The PDK used here is ASAP7 with modified .lib files: the timing, capacitance and power values were changed, while the .lef, .gds and wire RC files are unchanged. All results below are for the modified .lib, and differ from what the original PDK gives.

--- src/rtl/data_mem_arbiter_pkg.sv ---
// Shared definitions for the data memory arbiter.
//   state_e     : arbiter FSM states (IDLE, ACCESS, RDATA, RESP)
//   DEF_WIDTH   : default data word width
//   DEF_DEPTH   : default RAM depth in words
package data_mem_arbiter_pkg;

  localparam int DEF_WIDTH = 12;
  localparam int DEF_DEPTH = 4096;

  typedef enum logic [1:0] {
    IDLE   = 2'd0,
    ACCESS = 2'd1,
    RDATA  = 2'd2,
    RESP   = 2'd3
  } state_e;

endpackage

--- src/rtl/data_mem_arbiter_if.sv ---
// Core-side and RAM-side bus of the data memory arbiter.
//   req/reqWrEn/reqAddr/reqData : per-core requests (core i at slice i)
//   ack/rdData/busy             : completion pulse, load data, FSM activity
//   mem_wrEn/mem_addr/mem_dataIn/mem_dataOut : single-port RAM
// slave modport is the arbiter; master modport is the cores + RAM.
interface data_mem_arbiter_if import data_mem_arbiter_pkg::*; #(
  parameter int CORES      = 4,
  parameter int WIDTH      = DEF_WIDTH,
  parameter int ADDR_WIDTH = $clog2(DEF_DEPTH)
);
  logic [CORES-1:0]            req;
  logic [CORES-1:0]            reqWrEn;
  logic [CORES*ADDR_WIDTH-1:0] reqAddr;
  logic [CORES*WIDTH-1:0]      reqData;
  logic [CORES-1:0]            ack;
  logic [WIDTH-1:0]            rdData;
  logic                        busy;
  logic                        mem_wrEn;
  logic [ADDR_WIDTH-1:0]       mem_addr;
  logic [WIDTH-1:0]            mem_dataIn;
  logic [WIDTH-1:0]            mem_dataOut;

  modport slave (
    input  req, reqWrEn, reqAddr, reqData, mem_dataOut,
    output ack, rdData, busy, mem_wrEn, mem_addr, mem_dataIn
  );

  modport master (
    output req, reqWrEn, reqAddr, reqData, mem_dataOut,
    input  ack, rdData, busy, mem_wrEn, mem_addr, mem_dataIn
  );
endinterface

--- src/rtl/data_mem_arbiter_rr_arbiter.sv ---
// Combinational round-robin search.
//   req   : request vector
//   ptr   : index where the search starts
//   grant : one-hot winner
//   idx   : encoded winner index
//   any   : at least one request present
module data_mem_arbiter_rr_arbiter #(
  parameter int CORES = 4,
  parameter int IDX_W = (CORES > 1) ? $clog2(CORES) : 1
) (
  input  logic [CORES-1:0] req,
  input  logic [IDX_W-1:0] ptr,
  output logic [CORES-1:0] grant,
  output logic [IDX_W-1:0] idx,
  output logic             any
);
  logic [IDX_W-1:0] pos;

  always_comb begin
    grant = '0;
    idx   = '0;
    any   = 1'b0;
    pos   = '0;
    for (int unsigned k = 0; k < CORES; k++) begin
      pos = IDX_W'((32'(ptr) + k) % CORES);
      if (!any && req[pos]) begin
        any        = 1'b1;
        grant[pos] = 1'b1;
        idx        = pos;
      end
    end
  end
endmodule

--- src/rtl/data_mem_arbiter.sv ---
// Round-robin front end for a single-port data RAM shared by CORES cores.
//   clk, rst : clock, asynchronous active-high reset
//   bus      : slave side of data_mem_arbiter_if (core requests, ack,
//              rdData, busy and the registered RAM port)
// One transaction at a time: IDLE -> ACCESS -> RESP for stores,
// IDLE -> ACCESS -> RDATA -> RESP for loads; ack pulses during RESP.
module data_mem_arbiter import data_mem_arbiter_pkg::*; #(
  parameter int CORES      = 4,
  parameter int WIDTH      = DEF_WIDTH,
  parameter int DEPTH      = DEF_DEPTH,
  parameter int ADDR_WIDTH = $clog2(DEPTH)
) (
  input logic               clk,
  input logic               rst,
  data_mem_arbiter_if.slave bus
);
  localparam int IDX_W = (CORES > 1) ? $clog2(CORES) : 1;

  state_e                state_q, state_d;
  logic [IDX_W-1:0]      ptr_q, ptr_d;
  logic [IDX_W-1:0]      winner_q, winner_d;
  logic [CORES-1:0]      winner_oh_q, winner_oh_d;
  logic                  wr_q, wr_d;
  logic [CORES-1:0]      ack_q, ack_d;
  logic                  busy_q, busy_d;
  logic [WIDTH-1:0]      rd_data_q, rd_data_d;
  logic                  mem_wr_en_q, mem_wr_en_d;
  logic [ADDR_WIDTH-1:0] mem_addr_q, mem_addr_d;
  logic [WIDTH-1:0]      mem_data_in_q, mem_data_in_d;

  logic [CORES-1:0]      gnt_oh;
  logic [IDX_W-1:0]      gnt_idx;
  logic                  gnt_any;

  data_mem_arbiter_rr_arbiter #(
    .CORES (CORES),
    .IDX_W (IDX_W)
  ) u_rr (
    .req   (bus.req),
    .ptr   (ptr_q),
    .grant (gnt_oh),
    .idx   (gnt_idx),
    .any   (gnt_any)
  );

  always_comb begin
    state_d       = state_q;
    ptr_d         = ptr_q;
    winner_d      = winner_q;
    winner_oh_d   = winner_oh_q;
    wr_d          = wr_q;
    ack_d         = '0;
    rd_data_d     = rd_data_q;
    mem_wr_en_d   = 1'b0;
    mem_addr_d    = mem_addr_q;
    mem_data_in_d = mem_data_in_q;

    unique case (state_q)
      IDLE: begin
        if (gnt_any) begin
          winner_d      = gnt_idx;
          winner_oh_d   = gnt_oh;
          wr_d          = bus.reqWrEn[gnt_idx];
          mem_wr_en_d   = bus.reqWrEn[gnt_idx];
          mem_addr_d    = bus.reqAddr[gnt_idx*ADDR_WIDTH +: ADDR_WIDTH];
          mem_data_in_d = bus.reqData[gnt_idx*WIDTH +: WIDTH];
          state_d       = ACCESS;
        end
      end
      ACCESS: begin
        // ack is registered, so it is loaded on the edge entering RESP.
        if (wr_q) begin
          ack_d   = winner_oh_q;
          state_d = RESP;
        end else begin
          state_d = RDATA;
        end
      end
      RDATA: begin
        rd_data_d = bus.mem_dataOut;
        ack_d     = winner_oh_q;
        state_d   = RESP;
      end
      RESP: begin
        if (32'(winner_q) == 32'(CORES - 1)) ptr_d = '0;
        else                                 ptr_d = winner_q + IDX_W'(1);
        state_d = IDLE;
      end
      default: state_d = IDLE;
    endcase

    busy_d = (state_d != IDLE);
  end

  always_ff @(posedge clk or posedge rst) begin
    if (rst) begin
      state_q       <= IDLE;
      ptr_q         <= '0;
      winner_q      <= '0;
      winner_oh_q   <= '0;
      wr_q          <= 1'b0;
      ack_q         <= '0;
      busy_q        <= 1'b0;
      rd_data_q     <= '0;
      mem_wr_en_q   <= 1'b0;
      mem_addr_q    <= '0;
      mem_data_in_q <= '0;
    end else begin
      state_q       <= state_d;
      ptr_q         <= ptr_d;
      winner_q      <= winner_d;
      winner_oh_q   <= winner_oh_d;
      wr_q          <= wr_d;
      ack_q         <= ack_d;
      busy_q        <= busy_d;
      rd_data_q     <= rd_data_d;
      mem_wr_en_q   <= mem_wr_en_d;
      mem_addr_q    <= mem_addr_d;
      mem_data_in_q <= mem_data_in_d;
    end
  end

  assign bus.ack        = ack_q;
  assign bus.busy       = busy_q;
  assign bus.rdData     = rd_data_q;
  assign bus.mem_wrEn   = mem_wr_en_q;
  assign bus.mem_addr   = mem_addr_q;
  assign bus.mem_dataIn = mem_data_in_q;
endmodule

--- src/flat_wrapper.sv ---
// flat-port wrapper written by rule: the top's interface ports become plain ports
module data_mem_arbiter_flat import data_mem_arbiter_pkg::*;
#(
  parameter int CORES      = 4,
  parameter int WIDTH      = DEF_WIDTH,
  parameter int DEPTH      = DEF_DEPTH,
  parameter int ADDR_WIDTH = $clog2(DEPTH)
)
  (clk, rst, bus_req, bus_reqWrEn, bus_reqAddr, bus_reqData, bus_mem_dataOut, bus_ack, bus_rdData, bus_busy, bus_mem_wrEn, bus_mem_addr, bus_mem_dataIn);
  data_mem_arbiter_if #(.CORES(CORES), .WIDTH(WIDTH), .ADDR_WIDTH(ADDR_WIDTH)) bus_i ();
  input logic clk;
  input logic rst;
  input wire logic [$bits(bus_i.req)-1:0] bus_req;
  input wire logic [$bits(bus_i.reqWrEn)-1:0] bus_reqWrEn;
  input wire logic [$bits(bus_i.reqAddr)-1:0] bus_reqAddr;
  input wire logic [$bits(bus_i.reqData)-1:0] bus_reqData;
  input wire logic [$bits(bus_i.mem_dataOut)-1:0] bus_mem_dataOut;
  output wire logic [$bits(bus_i.ack)-1:0] bus_ack;
  output wire logic [$bits(bus_i.rdData)-1:0] bus_rdData;
  output wire logic [$bits(bus_i.busy)-1:0] bus_busy;
  output wire logic [$bits(bus_i.mem_wrEn)-1:0] bus_mem_wrEn;
  output wire logic [$bits(bus_i.mem_addr)-1:0] bus_mem_addr;
  output wire logic [$bits(bus_i.mem_dataIn)-1:0] bus_mem_dataIn;
  assign bus_i.req = bus_req;
  assign bus_i.reqWrEn = bus_reqWrEn;
  assign bus_i.reqAddr = bus_reqAddr;
  assign bus_i.reqData = bus_reqData;
  assign bus_i.mem_dataOut = bus_mem_dataOut;
  assign bus_ack = bus_i.ack;
  assign bus_rdData = bus_i.rdData;
  assign bus_busy = bus_i.busy;
  assign bus_mem_wrEn = bus_i.mem_wrEn;
  assign bus_mem_addr = bus_i.mem_addr;
  assign bus_mem_dataIn = bus_i.mem_dataIn;
  data_mem_arbiter #(.CORES(CORES), .WIDTH(WIDTH), .DEPTH(DEPTH), .ADDR_WIDTH(ADDR_WIDTH)) u_core (.clk(clk), .rst(rst), .bus(bus_i));
endmodule
--- config.mk ---
export PLATFORM = asap7
export DESIGN_NAME = data_mem_arbiter_flat
export DESIGN_NICKNAME = d
export VERILOG_FILES = /design/src/rtl/data_mem_arbiter_pkg.sv /design/src/rtl/data_mem_arbiter_if.sv /design/src/rtl/data_mem_arbiter_rr_arbiter.sv /design/src/rtl/data_mem_arbiter.sv /design/src/flat_wrapper.sv
export SDC_FILE = /design/constraint.sdc
export NUM_CORES = 1
export LEC_CHECK = 0
export ABC_AREA = 1
export BUFFER_PORTS_ARGS = -buffer_cell BUFx2_ASAP7_75t_R
export CAP_MARGIN = 20
export CORE_ASPECT_RATIO = 2
export CORE_UTILIZATION = 48
export CORNER = TC
export CTS_CLUSTER_SIZE = 16
export DETAILED_ROUTE_END_ITERATION = 7
export PLACE_DENSITY = 0.79
export SYNTH_ARGS = -nofsm -noshare
export SYNTH_HDL_FRONTEND = slang
export SYNTH_SLANG_ARGS = --single-unit
export TC_NLDM_LIB_FILES = /design/modified/asap7sc7p5t_AO_RVT_TT_nldm_211120.lib /design/modified/asap7sc7p5t_INVBUF_RVT_TT_nldm_220122.lib /design/modified/asap7sc7p5t_OA_RVT_TT_nldm_211120.lib /design/modified/asap7sc7p5t_SIMPLE_RVT_TT_nldm_211120.lib /design/modified/asap7sc7p5t_SEQ_RVT_TT_nldm_220123.lib
--- constraint.sdc ---
# times in ps, capacitances in fF
create_clock -name clk -period 380 [get_ports clk]
set_input_delay 76 -clock clk [delete_from_list [all_inputs] [get_ports clk]]
set_output_delay 76 -clock clk [all_outputs]
set_load 5 [all_outputs]
--- asap7_excerpts/config.mk ---
# Some lines of asap7/config.mk
# The design's config.mk overrides what is set with ?=.
export DONT_USE_CELLS          = *x1p*_ASAP7* *xp*_ASAP7*
export DONT_USE_CELLS          += SDF* ICG*
export MIN_ROUTING_LAYER       ?= M2
export MIN_CLK_ROUTING_LAYER   ?= M4
export MAX_ROUTING_LAYER       ?= M7
--- asap7_excerpts/tech.lef ---
# Some lines of asap7/lef/asap7_tech_1x_201209.lef
LAYER M1
  TYPE ROUTING ;
  DIRECTION VERTICAL ;
  PITCH 0.036 ;
  WIDTH 0.018 ;
END M1
LAYER M2
  TYPE ROUTING ;
  DIRECTION HORIZONTAL ;
  WIDTH 0.018 ;
  PITCH 0.045 0.036 ;
END M2
LAYER M3
  TYPE ROUTING ;
  DIRECTION VERTICAL ;
  PITCH 0.036 ;
  WIDTH 0.018 ;
END M3
LAYER M4
  TYPE ROUTING ;
  DIRECTION HORIZONTAL ;
  PITCH 0.048 ;
  WIDTH 0.024 ;
END M4
LAYER M5
  TYPE ROUTING ;
  DIRECTION VERTICAL ;
  PITCH 0.048 ;
  WIDTH 0.024 ;
END M5
LAYER M6
  TYPE ROUTING ;
  DIRECTION HORIZONTAL ;
  PITCH 0.064 ;
  WIDTH 0.032 ;
END M6
LAYER M7
  TYPE ROUTING ;
  DIRECTION VERTICAL ;
  PITCH 0.064 ;
  WIDTH 0.032 ;
  TYPE ROUTING ;
  DIRECTION VERTICAL ;
END M7
# Some lines of asap7/lef/asap7sc7p5t_28_R_1x_220121a.lef
SITE asap7sc7p5t
  CLASS CORE ;
  SIZE 0.054 BY 0.270 ;
END asap7sc7p5t
--- asap7_excerpts/setRC.tcl ---
# Some lines of asap7/setRC.tcl
# kohm/um and fF/um, for estimates until the routed wires are extracted.
set_layer_rc -layer M2 -resistance 4.62311E-02 -capacitance 1.84542E-01
set_layer_rc -layer M3 -resistance 3.63251E-02 -capacitance 1.53955E-01
set_layer_rc -layer M4 -resistance 2.03083E-02 -capacitance 1.89434E-01
set_layer_rc -layer M5 -resistance 1.93005E-02 -capacitance 1.71593E-01
set_layer_rc -layer M6 -resistance 1.18619E-02 -capacitance 1.76146E-01
set_layer_rc -layer M7 -resistance 1.25311E-02 -capacitance 1.47030E-01
set_wire_rc -signal -resistance 3.23151E-02 -capacitance 1.73323E-01
set_wire_rc -clock -resistance 5.13971E-02 -capacitance 1.44549E-01
--- asap7_excerpts/modified/cells.lib ---
/* modified .lib (not the original values) */
/* An excerpt, not the whole library; the values are the modified ones that the flow read. It holds,
   for a selection of cell families, the type with the most instances after synthesis (run 1). Some
   cells of the worst setup path after synthesis (run 1) are included. Some of that path's arcs have
   their delay table, with only the index points near the path's slews and loads. Of an arc's
   conditions, only those that set its delay on the path are kept. Further tables are examples, with
   their first few index points only. All files have the units and conditions of the first.
   Everything else is left out. */
/* /design/modified/asap7sc7p5t_AO_RVT_TT_nldm_211120.lib (modified) */
library (asap7sc7p5t_AO_RVT_TT_nldm_211120) {
  delay_model : table_lookup;
  capacitive_load_unit (1,ff);
  leakage_power_unit : "1pW";
  time_unit : "1ps";
  voltage_unit : "1V";
  input_threshold_pct_fall : 50;
  input_threshold_pct_rise : 50;
  nom_voltage : 0.7;
  output_threshold_pct_fall : 50;
  output_threshold_pct_rise : 50;
  slew_lower_threshold_pct_fall : 10;
  slew_lower_threshold_pct_rise : 10;
  slew_upper_threshold_pct_fall : 90;
  slew_upper_threshold_pct_rise : 90;
  lu_table_template (delay_template_7x7_x1) {
    variable_1 : input_net_transition;
    variable_2 : total_output_net_capacitance;
  }
  power_lut_template (power_template_7x7_x1) {
    variable_1 : input_transition_time;
    variable_2 : total_output_net_capacitance;
  }
  cell (AOI21x1_ASAP7_75t_R) {
    area : 0.11664;
    leakage_power () {
      value : 106.646;
    }
    pin (Y) {
      direction : output;
      function : "(!A1 * !B) + (!A2 * !B)";
      max_capacitance : 23.04;
      timing () {
        related_pin : "B";
        timing_sense : negative_unate;
        timing_type : combinational;
        when : "(A1 * !A2)";
        cell_rise (delay_template_7x7_x1) {
          index_1 ("10, 20");
          index_2 ("0.72, 1.44");
          values ( \
            "10.1085, 12.6422", \
            "12.7973, 15.4139" \
          );
        }
      }
      internal_power () {
        related_pin : "B";
        when : "(!A1 * !A2)";
        rise_power (power_template_7x7_x1) {
          index_1 ("5, 10");
          index_2 ("0.36, 0.72");
          values ( \
            "0.220682, 0.224115", \
            "0.215683, 0.219954" \
          );
        }
      }
    }
    pin (A1) {
      direction : input;
      capacitance : 0.979018;
    }
    pin (A2) {
      direction : input;
      capacitance : 0.847694;
    }
    pin (B) {
      direction : input;
      capacitance : 0.998246;
    }
  }
}
/* /design/modified/asap7sc7p5t_INVBUF_RVT_TT_nldm_220122.lib (modified) */
library (asap7sc7p5t_INVBUF_RVT_TT_nldm_211120) {
  lu_table_template (delay_template_7x7_x1) {
    variable_1 : input_net_transition;
    variable_2 : total_output_net_capacitance;
  }
  cell (BUFx2_ASAP7_75t_R) {
    area : 0.0729;
    leakage_power () {
      value : 125.512;
    }
    pin (Y) {
      direction : output;
      function : "A";
      max_capacitance : 92.16;
    }
    pin (A) {
      direction : input;
      capacitance : 0.475508;
    }
  }
  cell (BUFx6f_ASAP7_75t_R) {
    area : 0.1458;
    pin (Y) {
      direction : output;
      function : "A";
      max_capacitance : 184.32;
      timing () {
        related_pin : "A";
        timing_sense : positive_unate;
        timing_type : combinational;
        cell_rise (delay_template_7x7_x1) {
          index_1 ("10, 20");
          index_2 ("5.76, 11.52");
          values ( \
            "27.5011, 33.7187", \
            "32.313, 38.5047" \
          );
        }
      }
    }
    pin (A) {
      direction : input;
      capacitance : 1.07055;
    }
  }
  cell (INVx1_ASAP7_75t_R) {
    area : 0.04374;
    leakage_power () {
      value : 68.5528;
    }
    pin (Y) {
      direction : output;
      function : "!A";
      max_capacitance : 46.08;
    }
    pin (A) {
      direction : input;
      capacitance : 0.551736;
    }
  }
  cell (INVx4_ASAP7_75t_R) {
    area : 0.08748;
    pin (Y) {
      direction : output;
      function : "!A";
      max_capacitance : 184.32;
      timing () {
        related_pin : "A";
        timing_sense : negative_unate;
        timing_type : combinational;
        cell_rise (delay_template_7x7_x1) {
          index_1 ("20, 40");
          index_2 ("2.88, 5.76");
          values ( \
            "11.9215, 15.9961", \
            "16.0116, 21.621" \
          );
        }
      }
    }
    pin (A) {
      direction : input;
      capacitance : 2.07944;
    }
  }
}
/* /design/modified/asap7sc7p5t_OA_RVT_TT_nldm_211120.lib (modified) */
library (asap7sc7p5t_OA_RVT_TT_nldm_211120) {
  lu_table_template (delay_template_7x7_x1) {
    variable_1 : input_net_transition;
    variable_2 : total_output_net_capacitance;
  }
  cell (OAI21x1_ASAP7_75t_R) {
    area : 0.11664;
    leakage_power () {
      value : 158.296;
    }
    pin (Y) {
      direction : output;
      function : "(!A1 * !A2) + (!B)";
      max_capacitance : 46.08;
      timing () {
        related_pin : "A1";
        timing_sense : negative_unate;
        timing_type : combinational;
        cell_rise (delay_template_7x7_x1) {
          index_1 ("5, 10");
          index_2 ("0.72, 1.44");
          values ( \
            "11.2614, 14.3677", \
            "12.915, 16.0524" \
          );
        }
      }
    }
    pin (A1) {
      direction : input;
      capacitance : 0.967788;
    }
    pin (A2) {
      direction : input;
      capacitance : 0.828672;
    }
    pin (B) {
      direction : input;
      capacitance : 1.0881;
    }
  }
}
/* /design/modified/asap7sc7p5t_SIMPLE_RVT_TT_nldm_211120.lib (modified) */
library (asap7sc7p5t_SIMPLE_RVT_TT_nldm_211120) {
  lu_table_template (delay_template_7x7_x1) {
    variable_1 : input_net_transition;
    variable_2 : total_output_net_capacitance;
  }
  power_lut_template (power_template_7x7_x1) {
    variable_1 : input_transition_time;
    variable_2 : total_output_net_capacitance;
  }
  cell (AND2x2_ASAP7_75t_R) {
    area : 0.08748;
    leakage_power () {
      value : 242.653;
    }
    pin (Y) {
      direction : output;
      function : "(A * B)";
      max_capacitance : 92.16;
      timing () {
        related_pin : "A";
        timing_sense : positive_unate;
        timing_type : combinational;
        cell_rise (delay_template_7x7_x1) {
          index_1 ("5, 10");
          index_2 ("1.44, 2.88");
          values ( \
            "27.0778, 32.0709", \
            "28.7657, 33.7438" \
          );
        }
      }
    }
    pin (A) {
      direction : input;
      capacitance : 0.497826;
    }
    pin (B) {
      direction : input;
      capacitance : 0.542112;
    }
  }
  cell (NAND2x1_ASAP7_75t_R) {
    area : 0.08748;
    leakage_power () {
      value : 74.8131;
    }
    pin (Y) {
      direction : output;
      function : "(!A) + (!B)";
      max_capacitance : 46.08;
      internal_power () {
        related_pin : "B";
        rise_power (power_template_7x7_x1) {
          index_1 ("5, 10");
          index_2 ("0.72, 1.44, 2.88");
          values ( \
            "0.234613, 0.243946, 0.251505", \
            "0.225383, 0.232695, 0.241153" \
          );
        }
      }
    }
    pin (A) {
      direction : input;
      capacitance : 0.851557;
    }
    pin (B) {
      direction : input;
      capacitance : 0.851685;
    }
  }
  cell (NAND2x2_ASAP7_75t_R) {
    area : 0.1458;
    pin (Y) {
      direction : output;
      function : "(!A) + (!B)";
      max_capacitance : 92.16;
      timing () {
        related_pin : "A";
        timing_sense : negative_unate;
        timing_type : combinational;
        cell_rise (delay_template_7x7_x1) {
          index_1 ("5, 10, 20, 40");
          index_2 ("1.44, 2.88");
          values ( \
            "11.7511, 15.2123", \
            "13.6817, 17.0957", \
            "17.8366, 21.3066", \
            "24.1571, 28.8231" \
          );
        }
      }
    }
    pin (A) {
      direction : input;
      capacitance : 1.65296;
    }
    pin (B) {
      direction : input;
      capacitance : 1.75399;
    }
  }
  cell (NOR2x1_ASAP7_75t_R) {
    area : 0.08748;
    leakage_power () {
      value : 61.5471;
    }
    pin (Y) {
      direction : output;
      function : "(!A * !B)";
      max_capacitance : 46.08;
      timing () {
        related_pin : "A";
        timing_sense : negative_unate;
        timing_type : combinational;
        cell_rise (delay_template_7x7_x1) {
          index_1 ("5, 10");
          index_2 ("0.72, 1.44, 2.88");
          values ( \
            "14.2441, 18.55, 27.0328", \
            "16.5517, 20.8917, 29.4186" \
          );
        }
      }
    }
    pin (A) {
      direction : input;
      capacitance : 1.08147;
    }
    pin (B) {
      direction : input;
      capacitance : 1.09855;
    }
  }
  cell (OR2x2_ASAP7_75t_R) {
    area : 0.08748;
    leakage_power () {
      value : 153.19;
    }
    pin (Y) {
      direction : output;
      function : "(A) + (B)";
      max_capacitance : 92.16;
      timing () {
        related_pin : "A";
        timing_sense : positive_unate;
        timing_type : combinational;
        cell_rise (delay_template_7x7_x1) {
          index_1 ("5, 10, 20");
          index_2 ("1.44, 2.88, 5.76");
          values ( \
            "25.2316, 29.8324, 38.0627", \
            "27.6375, 32.26, 40.4941", \
            "32.2296, 36.7925, 45.0232" \
          );
        }
      }
    }
    pin (A) {
      direction : input;
      capacitance : 0.633396;
    }
    pin (B) {
      direction : input;
      capacitance : 0.650955;
    }
  }
  cell (TIEHIx1_ASAP7_75t_R) {
    area : 0.04374;
    leakage_power () {
      value : 1.31525;
    }
    pin (H) {
      direction : output;
      function : "1";
    }
  }
  cell (XOR2x2_ASAP7_75t_R) {
    area : 0.16038;
    leakage_power () {
      value : 241.688;
    }
    pin (Y) {
      direction : output;
      function : "(A * !B) + (!A * B)";
      max_capacitance : 92.16;
      timing () {
        related_pin : "A";
        timing_sense : positive_unate;
        timing_type : combinational;
        when : "!B";
        cell_rise (delay_template_7x7_x1) {
          index_1 ("5, 10, 20");
          index_2 ("1.44, 2.88, 5.76");
          values ( \
            "34.044, 39.8178, 49.713", \
            "35.8269, 41.5966, 51.4917", \
            "39.1326, 44.8754, 54.736" \
          );
        }
      }
    }
    pin (A) {
      direction : input;
      capacitance : 0.884004;
    }
    pin (B) {
      direction : input;
      capacitance : 0.93315;
    }
  }
}
/* /design/modified/asap7sc7p5t_SEQ_RVT_TT_nldm_220123.lib (modified) */
library (asap7sc7p5t_SEQ_RVT_TT_nldm_220123) {
  lu_table_template (delay_template_7x7) {
    variable_1 : input_net_transition;
    variable_2 : total_output_net_capacitance;
  }
  power_lut_template (passive_power_template_7x1) {
    variable_1 : input_transition_time;
  }
  cell (DFFASRHQNx1_ASAP7_75t_R) {
    area : 0.37908;
    leakage_power () {
      value : 268.356;
    }
    pin (QN) {
      direction : output;
      function : "IQN";
      max_capacitance : 46.08;
      timing () {
        related_pin : "CLK";
        timing_sense : non_unate;
        timing_type : rising_edge;
        cell_fall (delay_template_7x7) {
          index_1 ("5, 10, 20");
          index_2 ("0.72, 1.44, 2.88");
          values ( \
            "55.4553, 61.621, 71.2491", \
            "57.2695, 63.4494, 73.0821", \
            "60.8283, 67.0099, 76.6446" \
          );
        }
      }
    }
    pin (CLK) {
      direction : input;
      capacitance : 0.462899;
      internal_power () {
        when : "(!D * !RESETN * !SETN * !QN)";
        rise_power (passive_power_template_7x1) {
          index_1 ("5, 10");
          values ( \
            "0.312406, 0.309006" \
          );
        }
      }
    }
    pin (D) {
      direction : input;
      capacitance : 0.561679;
    }
    pin (RESETN) {
      direction : input;
      capacitance : 0.73979;
    }
    pin (SETN) {
      direction : input;
      capacitance : 1.07945;
    }
    ff (IQN,IQNN) {
      clear : "!SETN";
      clocked_on : "CLK";
      next_state : "!D";
      preset : "!RESETN";
    }
  }
}
# results with the modified .lib
Yosys cells after proc, flatten, opt, wreduce, memory -nomap -nowiden
Cells that the tools add are included.

cells by class
  $add $sub $neg = 4
  $mul = 1
  magnitude comparators = 9
  equality and inequality tests = 4
  shift-type cells = 2
  mux-type cells = 38
  bitwise operators = 3
  reductions and logical operators = 13

operators by type and width
  operator                                                                             count
  48-bit by 7-bit indexed part select with 12-bit output                               2
  4-bit 2-to-1 mux                                                                     5
  1-bit 2-to-1 mux                                                                     16
  2-bit by 3-bit less-than comparator with 1-bit output, second input constant         5
  2-bit 2-to-1 mux                                                                     6
  4-bit OR                                                                             3
  1-bit binary-select mux with 2-bit select                                            5
  1-bit demux with 2-bit select                                                        4
  2-bit by 1-bit greater-or-equal comparator with 1-bit output, second input constant  4
  2-bit case mux with 4 select lines                                                   1
  4-bit case mux with 2 select lines                                                   1
  1-bit logical AND                                                                    7
  2-bit == test, second input constant                                                 3
  2-bit by 1-bit adder with 2-bit output, second input constant                        2
  2-bit adder, second input constant                                                   2
  2-bit by 2-bit multiplier with 4-bit output, second input constant                   1
  1-bit logical NOT                                                                    3
  2-bit by 1-bit == test with 1-bit output, second input constant                      1
  2-bit logical NOT                                                                    1
  2-bit AND reduction                                                                  1
  2-bit nonzero test                                                                   1

word-level totals
  bits in registers = 53
  input port bits = 118
  output and inout port bits = 42
  logic and storage cells = 85

Longest topological paths before layout
Gate-level depths: netlist (run 1).

  depth in word-level cells = 16
  depth in mapped cells = 16
  gate-level depth less buffers = 13

Cells and area by module
From an unflattened synthesis (run 1), not the netlist that was laid out.

unflattened totals
  cell total of the unflattened synthesis = 538
  area total of the unflattened synthesis = 63.219 sq um

modules (own cells, without submodules)
  module                       times used  cells each  area each (sq um)
  data_mem_arbiter             1           445         53.290
  data_mem_arbiter_rr_arbiter  1           93          9.929

Worst setup path after synthesis (run 1)
No wires, ideal clock.

  path kind = register -> register
  start = reg u_core.ptr_q[0]
  end = reg u_core.mem_addr_q[1] (netlist: u_core.bus.mem_addr[1])
  arrival time = 380.0 ps
  slack = -23.2 ps
  cell stages (with the launch flop) = 16
  buffers on the path = 5
  period minus slack after synthesis = 403.2 ps
  cell sequence = DFFASRHQNx1 BUFx6f INVx4 BUFx12f NAND2x2 NAND2x2 NAND2x2 NAND2x2 INVx2 AO21x1 BUFx6f AOI21x1 BUFx6f BUFx12f NAND3x2 NAND2x2

on the way
  longest elaborated chain between the ends = 14
  elaborated cells on any way between the ends = 28
  those cells by class = add/sub (3); mul (1); shift (1); mux (16); reduce/logical (7)

ends and longest elaborated chain
  element                                                                                               RTL line                 RTL
  start, declared                                                                                       data_mem_arbiter.sv:20   logic [IDX_W-1:0] ptr_q, ptr_d;
  start signal, assigned                                                                                data_mem_arbiter.sv:110  ptr_q <= ptr_d;
  parallel branches: the longest is 14 deep, another holds 2-bit by 2-bit multiplier with 4-bit output  --
  end signal, assigned                                                                                  data_mem_arbiter.sv:118  mem_addr_q <= mem_addr_d;
  end, declared                                                                                         data_mem_arbiter.sv:28   logic [ADDR_WIDTH-1:0] mem_addr_q, mem_addr_d;

Several ways; the timed one is not identified. The select of a mux whose other input is x is not followed.
A chain may end at the register's enable or synchronous reset.

Worst setup path in the final report (run 1)
  start = reg u_core.ptr_q[0]
  end = reg u_core.mem_data_in_q[1] (netlist: u_core.bus.mem_dataIn[1])

on the way
  longest elaborated chain between the ends = 14
  elaborated cells on any way between the ends = 28
  those cells by class = add/sub (3); mul (1); shift (1); mux (16); reduce/logical (7)

ends and longest elaborated chain
  element                                                                                               RTL line                 RTL
  parallel branches: the longest is 14 deep, another holds 2-bit by 2-bit multiplier with 4-bit output  --
  end signal, assigned                                                                                  data_mem_arbiter.sv:119  mem_data_in_q <= mem_data_in_d;
  end, declared                                                                                         data_mem_arbiter.sv:29   logic [WIDTH-1:0] mem_data_in_q, mem_data_in_d;

Several ways; the timed one is not identified. The select of a mux whose other input is x is not followed.

The excerpt's cells in the synthesized netlist (run 1)
instances and area
  cell type         count  area of all instances (sq um)
  INVx1             117    5.118
  NAND2x1           97     8.486
  AOI21x1           58     6.765
  DFFASRHQNx1       53     20.091
  AND2x2            28     2.449
  NAND2x2           17     2.479
  OAI21x1           16     1.866
  BUFx2             12     0.875
  BUFx6f            8      1.166
  NOR2x1            8      0.700
  XOR2x2            2      0.321
  OR2x2             2      0.175
  INVx4             1      0.087
  TIEHIx1           1      0.044
  other types (12)  107    13.253
  total             527    63.875

Cell delays on the worst setup path before layout (run 1)
No wires, ideal clock.

launch
  path kind = register -> register
  clock arrival at the launching flip-flop = 0.0 ps

arc by arc
  cell type    pins       edges         slew at the input (ps)  load capacitance (fF)  cell delay (ps)
  DFFASRHQNx1  CLK to QN  rise to fall  0.0                     1.07                   56.6
  BUFx6f       A to Y     fall to fall  25.9                    8.30                   39.3
  INVx4        A to Y     fall to rise  21.1                    2.94                   12.2
  BUFx12f      A to Y     rise to rise  13.3                    9.91                   29.0
  NAND2x2      B to Y     rise to fall  18.6                    3.16                   15.2
  NAND2x2      B to Y     fall to rise  17.9                    2.60                   17.7
  NAND2x2      B to Y     rise to fall  25.7                    3.10                   16.8
  NAND2x2      B to Y     fall to rise  19.6                    4.14                   22.1
  INVx2        A to Y     rise to fall  32.2                    0.48                   9.3
  AO21x1       A1 to Y    fall to fall  9.6                     1.07                   19.4
  BUFx6f       A to Y     fall to fall  10.8                    5.40                   29.1
  AOI21x1      B to Y     fall to rise  15.8                    1.07                   12.9
  BUFx6f       A to Y     rise to rise  15.6                    10.42                  35.2
  BUFx12f      A to Y     rise to rise  28.6                    11.84                  36.5
  NAND3x2      C to Y     rise to fall  21.5                    1.59                   14.3
  NAND2x2      A to Y     fall to rise  16.6                    0.56                   14.3

end of the path
  arrival time = 380.0 ps
  data required time = 356.8 ps
  slack = -23.2 ps

# results with the modified .lib
==> results of run 1 <==
layout by cell type, fill, tap and decap left out, drive strengths merged, types with 2 or more instances in the layout:
cell type / synthesis / routed
INV: 124 / 127
AO21: 39 / 39
DFFASRHQN: 53 / 53
AOI21: 58 / 59
OA21: 13 / 13
OR2: 2 / 2
AND2: 28 / 28
AOI211: 19 / 19
AO32: 3 / 3
OAI21: 16 / 16
TIEHI: 1 / 53
XOR2: 2 / 2
AOI22: 5 / 5
NOR2: 8 / 8
NAND3: 11 / 11
NAND2: 114 / 114
BUF: 29 / 222
worst max-delay path, cell delays in order, from the launching register on:
cell and delay (ps):
DFFASRHQNx1 87, BUFx6f 46, INVx6 14, NAND2x2 15, AOI22x1 20, INVx2 18
AOI21x1 15, AOI21x1 13, BUFx6f 28, OAI21x1 17, BUFx6f 41, NAND2x1 17
NAND2x1 20, AOI21x1 14, NAND2x2 13
worst min-delay path by stage:
stage | from | to | slack (ps) | depth (start not counted)
global placement | u_core.winner_oh_q[0] | u_core.winner_oh_q[0] | 61 | 1
global route | bus_mem_dataOut[0] | u_core.bus.rdData[0] | 0.9 | 2
detailed placement | u_core.winner_oh_q[0] | u_core.winner_oh_q[0] | 62 | 1
finish | bus_mem_dataOut[0] | u_core.bus.rdData[0] | 6 | 2
floorplan | u_core.winner_oh_q[0] | u_core.winner_oh_q[0] | 59 | 1
CTS | bus_mem_dataOut[0] | u_core.bus.rdData[0] | 4 | 2
repair_timing:
item / in CTS / in global routing
gates cloned: 10 / 0
pin swaps: 23 / 12
setup buffers: 7 / 0
resized for setup: 30 / 2
endpoints found under the setup margin: 31 / 32
endpoints found under the hold margin: 0 / 0
where the power goes:
group          total, mW  internal [mW]  switching [mW]
clock network     0.0948         0.0365          0.0583
registers          0.373          0.336          0.0372
logic               1.59          0.739           0.850
cell type report:
type	count	share of cell area
clock buffers	5	0.00592
clock inverters	3	0.00608
inverters	124	0.0652
multi-input cells	321	0.410
flip-flops and latches	53	0.233
well taps	120	0.0406
tie cells	53	0.0269
repair buffers	217	0.211
repair inverters	1	0.00101
cells by family after synthesis:
group / after synthesis
flip-flops: 53
other: 1
XOR/XNOR: 2
AND/OR/NAND/NOR: 164
AO/OA/AOI/OAI: 154
buffers and inverters: 153
registers in the layout, summed over array words and instances, names as in the netlist:
name	cells
u_core.bus.ack	4
u_core.bus.mem_wrEn	1
u_core.winner_q	2
u_core.wr_q	1
u_core.bus.rdData	12
u_core.ptr_q	2
u_core.winner_oh_q	4
u_core.bus.mem_addr	12
u_core.bus.mem_dataIn	12
u_core.bus.busy	1
u_core.state_q	2
routing by layer:
layer	track usage	share of wire	vias up
M7	0	0	-
M6	0	0	0
M5	0.0313	0.042	0
M4	0.0273	0.13	67
M3	0.204	0.50	327
M2	0.224	0.33	2724
M1	-	-	2068
through the flow:
stage	utilization	hold WS (ps)	worst slack (ps)
4_1_cts	0.656	4.33	-19.8
2_1_floorplan	-	59.2	-22.5
3_3_place_gp	0.628	61.4	-24.6
5_1_grt	0.657	0.872	-39.6
6_report	0.657	5.74	-26.0
3_5_place_dp	0.628	61.8	-37.3
==> impl_metrics.toml, run 1 <==
[run_status]
status = "complete, but fails checks"
failed_checks = "setup timing"

[floorplan]
die_height_um = 18.3
start_util = 0.487
row_count = 60
ioPinCount = 160
die_w_um = 10.2
dieArea_um2 = 186
design.core.area_um2 = 131

[power_and_ir_drop]
p_leak_nw = 57.9
total_power_mw = 2.06
powerDensity_mw_per_mm2 = 23800
irDropWorstVdd_uv = 7340

[critical_path]
crit_end = "u_core.bus.mem_dataIn[1]"
start_kind = "flip-flop"
reg2reg_to = "u_core.bus.mem_dataIn[1]"
crit_fanout = 14
reg2reg_from = "u_core.ptr_q[0]"
setup.worst_path.start = "u_core.ptr_q[0]"
r2r_slack_ps = -26
arrival_ps = 477
r2r_cells = 14
critPathKind = "flip-flop to flip-flop"
crit_path_end_kind = "flip-flop"
worstPathRequired_ps = 451

[sta]
setup_viol = 31
worst_pin_slew_ps = 256
fmax_mhz = 2460
final_max_slew_viol_count = 0
min_period_ps = 406
slew_headroom = 0.199
rsz0062_at_grt = "yes"
clock_skew_ps = 5.39
setup_slack_ps = -26.0
fin_tns_setup_ps = -540
hold_viol = 0
finalCritPeriodShare = 1.07

[placed_design]
hpwl_um = 1160
dpl_cell_area_um2 = 82.4
place_inst = 872
port_buffers = 159
gp_congestion = 0.537

[clocking]
cts-buffers-inserted = 5
cts.path.max_buffers = 2
root_buffer = "BUFx4"
cts_max_level = 2
cts.sinks = 53
tritoncts = "built"
clk_latency_ps = 89
cts_hold_buf = 0
clk_pin_slew_ps = 47

[final_layout]
finalInstanceArea_um2 = 86.3
nNetsFinal = 894
num_antenna_cells = 0
area_growth_syn_to_layout_pct = 35.1
multiInputGateArea_um2 = 35.4
nFillCells = 739
seqCellArea_um2 = 20.1
drive_gt1_frac = 0.396
instances_no_fill = 897

[detailed_routing]
antenna_left = 0
wirelength_um = 1490
viasPerCell = 5.78
drt-m2-wl_um = 489
route.vias.total = 5186
detail_route.wl_per_cell_um = 1.67
wl_m4_um = 189
drt_iter0_drc = 78
drtPass1Iterations = 2
wl_m3_um = 752
drc = 0

[synth]
synth_comb_area_leader = "compound AO/OA/AOI/OAI gates"
synth_largest_area_cell = "DFFASRHQNx1"
synth_xor_area_frac = 0.00502
synth_compound_area_frac = 0.281
synth.area.top_cells = "DFFASRHQNx1, NAND2x1, AOI21x1, INVx1, AO21x1"
synthFlopType = "DFFASRHQNx1"
yosysWarnings = 1
synth_top_area_share = 0.315
ys_types = 26
ys_async_sr_fraction = 1.00
yosysSeqAreaShare = 0.315
synth_most_common_cell = "INVx1"
synth-adder-area-share = 0
ys_ff_latch = 53
synth-simple-area-share = 0.259
avgSynthCellArea_um2 = 0.121
netlist_instances = 527
yosys-top-cells-count = "INVx1, NAND2x1, AOI21x1, DFFASRHQNx1, AO21x1"
syn_area_um2 = 63.9

[grt]
grt_pass1_wl_um = 2410
grt-ovfl-total = 0
grt_pass1_vias = 5098
grt_max_degree = 54
grt_usage = 0.0994

[min_path]
hold_class = "input pin to flip-flop"

[flow_run]
maxCapViolations = 0
Power figures use the tool's default switching activity.
==> inputs of run 2 (changes only) <==
--- a/config.mk
+++ b/config.mk
@@ -5,15 +5,13 @@
 export SDC_FILE = /design/constraint.sdc
 export NUM_CORES = 1
 export LEC_CHECK = 0
-export ABC_AREA = 1
+export ABC_AREA = 0
 export BUFFER_PORTS_ARGS = -buffer_cell BUFx2_ASAP7_75t_R
-export CAP_MARGIN = 20
-export CORE_ASPECT_RATIO = 2
-export CORE_UTILIZATION = 48
+export CORE_UTILIZATION = 45
 export CORNER = TC
 export CTS_CLUSTER_SIZE = 16
 export DETAILED_ROUTE_END_ITERATION = 7
-export PLACE_DENSITY = 0.79
+export PLACE_DENSITY = 0.78
 export SYNTH_ARGS = -nofsm -noshare
 export SYNTH_HDL_FRONTEND = slang
 export SYNTH_SLANG_ARGS = --single-unit
# results with the modified .lib
==> run 2 against run 1 <==
  * Clock skew rose by 2.7 ps
  * Routed wire length fell by 19%
  * Register-to-register slack improved by 51 ps
  * Fmax rose by 14%
  * Largest cell class unchanged
  * Clock-buffer cell count rose by 2
  * Synthesized cell count fell by 33%
  * Non-clock buffer count fell by 31
  * Setup slack improved by 51 ps
  * The flow now finishes without violations
==> impl_metrics.toml, run 2 <==
[sta]
min_period_ps = 355
clock_skew_ps = 8.09
fmax_mhz = 2820
rsz0062_at_grt = "no"
worst_pin_slew_ps = 253
slew_headroom = 0.211
final_max_slew_viol_count = 0
finalCritPeriodShare = 0.934
setup_viol = 0
setup_slack_ps = 25.2
hold_viol = 0
fin_tns_setup_ps = 0

[critical_path]
start_kind = "flip-flop"
crit_path_end_kind = "flip-flop"
critPathKind = "flip-flop to flip-flop"
worstPathRequired_ps = 465
arrival_ps = 440
crit_fanout = 32
r2r_cells = 5

[final_layout]
utilization = 0.612
mostFrequentLayoutCell = "BUFx2"
multiInputGateArea_um2 = 23.2
instances_no_fill = 635
seqCellArea_um2 = 20.1
final_cell_mix = "BUFx2, AO21x1, OA211x2, DFFASRHQNx1, TIEHIx1"
num_antenna_cells = 0
drive_gt1_frac = 0.537
nNetsFinal = 677
area_growth_syn_to_layout_pct = 33.7
nFillCells = 619

[grt]
grt_usage = 0.0950
grt_pass1_vias = 4228
grt_pass1_wl_um = 1900
grt_max_degree = 54
grt-ovfl-total = 0

[floorplan]
row_count = 38
design.core.area_um2 = 106
dieArea_um2 = 154
die_height_um = 12.4
start_util = 0.458
die_w_um = 12.4
ioPinCount = 160

[synth]
synth_largest_area_cell = "DFFASRHQNx1"
ys_types = 30
synth-simple-area-share = 0.0626
avgSynthCellArea_um2 = 0.139
synth_xor_area_frac = 0.00659
yosysWarnings = 1
synth_top_area_share = 0.413
ys_ff_latch = 53
yosys-top-cells-count = "AO21x1, DFFASRHQNx1, OA211x2, INVx1, BUFx2"
synth_compound_area_frac = 0.408
ys_async_sr_fraction = 1.00
yosysSeqAreaShare = 0.413
syn_area_um2 = 48.7
synth_comb_area_leader = "compound AO/OA/AOI/OAI gates"
synthFlopType = "DFFASRHQNx1"
synth.area.top_cells = "DFFASRHQNx1, AO21x1, OA211x2, AO222x2, BUFx2"
netlist_instances = 351
synth_most_common_cell = "AO21x1"
synth-adder-area-share = 0

[placed_design]
hpwl_um = 945
dp_slack_ps = 14.3
gp_congestion = 0.550
port_buffers = 159
place_inst = 618

[detailed_routing]
drtPass1Iterations = 4
route.vias.total = 4297
wirelength_um = 1210
drc = 0
antenna_left = 0
detail_route.wl_per_cell_um = 1.90
drt_iter0_drc = 129
viasPerCell = 6.77

[clocking]
clk_latency_ps = 85
ctsResizeCount = 0
cts_max_level = 2
tritoncts = "built"
cts.path.max_buffers = 2
root_buffer = "BUFx2"
cts_hold_buf = 0
clk_pin_slew_ps = 68
cts_setup_buffers = 0
cts-buffers-inserted = 5
cts.sinks = 53

[power_and_ir_drop]
irDropWorstVdd_uv = 6610
total_power_mw = 1.22
powerDensity_mw_per_mm2 = 18700
p_leak_nw = 44.2

[min_path]
hold_class = "input pin to flip-flop"
hold_path_depth = 2

[flow_run]
maxCapViolations = 0

[run_status]
status = "finished, final reports clean"
==> run 2: changes by cell type in the layout (fill, tap and decap cells not counted), moves of 14 or more <==
cell	before	now
BUFx3	32	13
AND2x2	28	2
AOI21x1	59	2
OA211x2	0	53
INVx1	114	51
BUFx2	160	174
BUFx6f	19	4
AO222x2	0	16
AOI211x1	19	0
NAND2x2	22	0
AO21x1	38	71
NAND2x1	92	10
==> run 2: kinds of logic after synthesis <==
group,Yosys count
other,1
and+or+nand+nor,31
AOI/OAI and AO/OA,175
DFF,53
buffers and inverters,89
xor gates and xnor gates,2
==> run 2: area by class of cell <==
type                            instances  share of cell area
Clock buffer                            7              0.0141
Inverter                               52              0.0352
Multi-Input combinational cell        208               0.357
Sequential cell                        53               0.309
Tap cell                               76              0.0340
Tie cell                               53              0.0356
Timing Repair Buffer                  186               0.216
==> run 2: metrics by stage <==
stage / cell area [um^2] / hold WS, ps
final: 65.1 / 7.28
after CTS: 64.4 / 3.09
after global placement: 63.5 / 61.0
after detailed placement: 63.5 / 60.9
after global routing: 65.1 / 0.153
after floorplan: 51.0 / 59.0
==> run 2: worst paths after layout <==
kind	start	slack, ps	end
max	u_core.ptr_q[0]	25	u_core.bus.mem_dataIn[2]
min	bus_mem_dataOut[8]	7	u_core.bus.rdData[8]
max reg2reg	u_core.ptr_q[0]	25	u_core.bus.mem_dataIn[2]
min reg2reg	u_core.winner_oh_q[3]	56	u_core.winner_oh_q[3]
max in group asynchronous	rst	280	u_core.state_q[1]
min in group asynchronous	rst	44	u_core.bus.mem_addr[10]
==> run 2: layer usage <==
layer	track usage	vias to the layer above	wire length [um]	part of all wire
M6	0	0	0	0
M4	0.0529	84	179	0.15
M5	0.0406	2	87	0.072
M3	0.189	335	558	0.46
M7	0	-	0	0
M1	-	1637	-	-
M2	0.187	2239	379	0.31
==> run 2: where the power goes <==
part	leakage [nW]	internal [mW]	switching, mW
clock network	1.10	0.0581	0.0500
logic	34.5	0.388	0.361
registers	8.64	0.324	0.0397
total	44.2	0.770	0.450
==> run 2: worst max-delay path, cell delays in order (launching register included) <==
cell and delay [ps]:
DFFASRHQNx1 106, AOI221x1 52, BUFx3 75, OA211x2 55
AO21x1 21, AO222x2 34
==> inputs of run 3 (changes only) <==
--- a/config.mk
+++ b/config.mk
@@ -6,13 +6,16 @@
 export NUM_CORES = 1
 export LEC_CHECK = 0
 export ABC_AREA = 0
-export BUFFER_PORTS_ARGS = -buffer_cell BUFx2_ASAP7_75t_R
-export CORE_UTILIZATION = 45
+export CORE_UTILIZATION = 59
 export CORNER = TC
+export CTS_BUF_LIST = BUFx2_ASAP7_75t_R BUFx4_ASAP7_75t_R BUFx8_ASAP7_75t_R
 export CTS_CLUSTER_SIZE = 16
 export DETAILED_ROUTE_END_ITERATION = 7
-export PLACE_DENSITY = 0.78
+export DONT_BUFFER_PORTS = 1
+export PLACE_DENSITY = 0.8
 export SYNTH_ARGS = -nofsm -noshare
 export SYNTH_HDL_FRONTEND = slang
+export SYNTH_HIERARCHICAL = 1
+export SYNTH_MINIMUM_KEEP_SIZE = 0
 export SYNTH_SLANG_ARGS = --single-unit
 export TC_NLDM_LIB_FILES = /design/modified/asap7sc7p5t_AO_RVT_TT_nldm_211120.lib /design/modified/asap7sc7p5t_INVBUF_RVT_TT_nldm_220122.lib /design/modified/asap7sc7p5t_OA_RVT_TT_nldm_211120.lib /design/modified/asap7sc7p5t_SIMPLE_RVT_TT_nldm_211120.lib /design/modified/asap7sc7p5t_SEQ_RVT_TT_nldm_220123.lib
# results with the modified .lib
==> run 3 against run 2 <==
  * Final area shrank 19%
  * Area after synthesis grew 0.75%
  * Via count shrank 20%
  * Clock-buffer cell count shrank 2
  * Fmax shrank 5.2%
  * Critical path depth grew 3
  * Core utilization grew 3.8 points
  * Global-route usage grew 0.068 points
  * Die area shrank 20%
  * Routed wire length shrank 16%
  * Setup slack lost 20 ps
==> impl_metrics.toml, run 3 <==
[flow_run]
maxCapViolations = 0

[detailed_routing]
detail_route.wl_per_cell_um = 2.08
drt_iter0_drc = 92
viasPerCell = 7.14
route.vias.total = 3454
antenna_left = 0
wirelength_um = 1010
drtPass1Iterations = 4
drc = 0

[final_layout]
utilization = 0.650
drive_gt1_frac = 0.397
finalInstanceArea_um2 = 52.5
nNetsFinal = 535
mostFrequentLayoutCell = "INVx1"
num_antenna_cells = 0
area_growth_syn_to_layout_pct = 7.01
final_cell_mix = "INVx1, DFFASRHQNx1, TIEHIx1, AO21x1, BUFx2"

[synth]
synth_comb_area_leader = "compound AO/OA/AOI/OAI gates"
synth_compound_area_frac = 0.274
yosys-top-cells-count = "INVx1, DFFASRHQNx1, AO21x1, OR2x2"
ys_types = 31
ys_ff_latch = 53
synth-adder-area-share = 0
avgSynthCellArea_um2 = 0.132
yosysSeqAreaShare = 0.410
synthFlopType = "DFFASRHQNx1"
synth_xor_area_frac = 0.00654
synth.area.top_cells = "DFFASRHQNx1, AO221x1, OA211x2, AO21x1, OA21x2"
synth_top_area_share = 0.410
ys_async_sr_fraction = 1.00
synth_largest_area_cell = "DFFASRHQNx1"
netlist_instances = 372
synth-simple-area-share = 0.158
yosysWarnings = 34
synth_most_common_cell = "INVx1"
syn_area_um2 = 49.1

[critical_path]
worstPathRequired_ps = 450
crit_path_end_kind = "flip-flop"
reg2reg_from = "u_core/ptr_q[1]"
r2r_slack_ps = 6
start_kind = "flip-flop"
r2r_cells = 8
crit_fanout = 36
arrival_ps = 445
reg2reg_to = "u_core/bus.mem_dataIn[1]"
critPathKind = "flip-flop to flip-flop"
setup.worst_path.start = "u_core/ptr_q[1]"

[grt]
grt_pass1_vias = 3318
grt_pass1_wl_um = 1540
grt_max_degree = 54
grt-ovfl-total = 0
grt_usage = 0.0957

[sta]
worst_pin_slew_ps = 245
finalCritPeriodShare = 0.985
final_max_slew_viol_count = 0
slew_headroom = 0.236
hold-worst-slack_ps = 8.40
min_period_ps = 374
hold_viol = 0
setup_viol = 0
fmax_mhz = 2670
clock_skew_ps = 7.75

[clocking]
cts.path.max_buffers = 2
clk_pin_slew_ps = 69
root_buffer = "BUFx2"
cts-buffers-inserted = 5
clk_latency_ps = 86
cts.sinks = 53
cts_max_level = 2
tritoncts = "built"

[power_and_ir_drop]
total_power_mw = 1.05
powerDensity_mw_per_mm2 = 20100
p_leak_nw = 35.6
irDropWorstVdd_uv = 4810

[floorplan]
row_count = 33
ioPinCount = 160
die_height_um = 11.1
start_util = 0.607
die_w_um = 11.1
design.core.area_um2 = 80.8
dieArea_um2 = 124

[run_status]
status = "finished, final reports clean"

[placed_design]
hpwl_um = 741
dpl_cell_area_um2 = 49.5
port_buffers = 0
gp_congestion = 0.541

[min_path]
hold_class = "input pin to async pin"
run 3: cell count changes after synthesis, sizes merged, moves of 5 or more:
cell / before / now
AND2: 3 / 28
AO21: 71 / 33
AO221: 2 / 24
AO222: 16 / 1
BUF: 37 / 53
INV: 52 / 59
NAND2: 10 / 5
OA21: 16 / 25
OA211: 53 / 27
OA222: 7 / 0
OR2: 4 / 29
OR3: 2 / 14
run 3: logic make-up (layout without fill, tap and decap cells):
family | after synthesis | in the layout
compound gates | 119 | 119
xor+xnor | 2 | 2
buf+inv | 112 | 104
flops | 53 | 53
other cells | 1 | 53
simple gates | 85 | 87
run 3: final cells by class:
class / count / area [um^2]
Tap cell: 66 / 1.92
Clock inverter: 3 / 0.248
Timing Repair Buffer: 37 / 3.13
Inverter: 59 / 2.65
Sequential cell: 53 / 20.1
Clock buffer: 5 / 0.365
Multi-Input combinational cell: 208 / 21.8
Tie cell: 53 / 2.32
Fill cell: 403 / 28.3
run 3: where the power goes:
part           switching [mW]  total, mW  internal [mW]
Sequential             0.0349      0.367          0.332
Combinational           0.333      0.611          0.278
Clock                  0.0529     0.0744         0.0215
run 3: repair_timing:
| item | CTS | global route |
|---|---|---|
| gates resized for setup | 0 | 3 |
| hold buffers | 27 | 0 |
| endpoints found under the setup margin | 0 | 24 |
| endpoints found under the hold margin | 26 | 0 |
| setup buffers | 0 | 1 |
run 3: how the worst max path moves through the flow:
stage	endpoint	slack [ps]
after floorplan	u_core/bus.mem_addr[10]	-11
after global placement	u_core/bus.mem_dataIn[10]	17
after detailed placement	u_core/bus.mem_dataIn[1]	13
after CTS	u_core/bus.mem_addr[2]	0.2
after global routing	u_core/bus.mem_dataIn[1]	-0.9
final	u_core/bus.mem_dataIn[1]	6
run 3: stage by stage:
stage | instances | setup WS, ps | TNS, ps
final | 484 | 5.69 | 0
after global routing | 484 | -0.864 | -1.02
after CTS | 481 | 0.170 | 0
after detailed placement | 446 | 13.4 | 0
after global placement | 446 | 16.9 | 0
after floorplan | 424 | -11.2 | -227
run 3: critical path, stage by stage, from the launching register on:
cell         delay [ps]
DFFASRHQNx1          78
INVx1                31
INVx4                17
OR3x1                39
OA211x2              51
INVx1                21
BUFx6f               43
OA211x2              45
AO221x1              18
run 3: routing by layer:
| metal | GRT usage | wire length [um] |
|---|---|---|
| M7 | 0 | 0 |
| M6 | 0 | 0 |
| M2 | 0.184 | 306 |
| M5 | 0.0488 | 102 |
| M4 | 0.0536 | 140 |
| M3 | 0.186 | 459 |
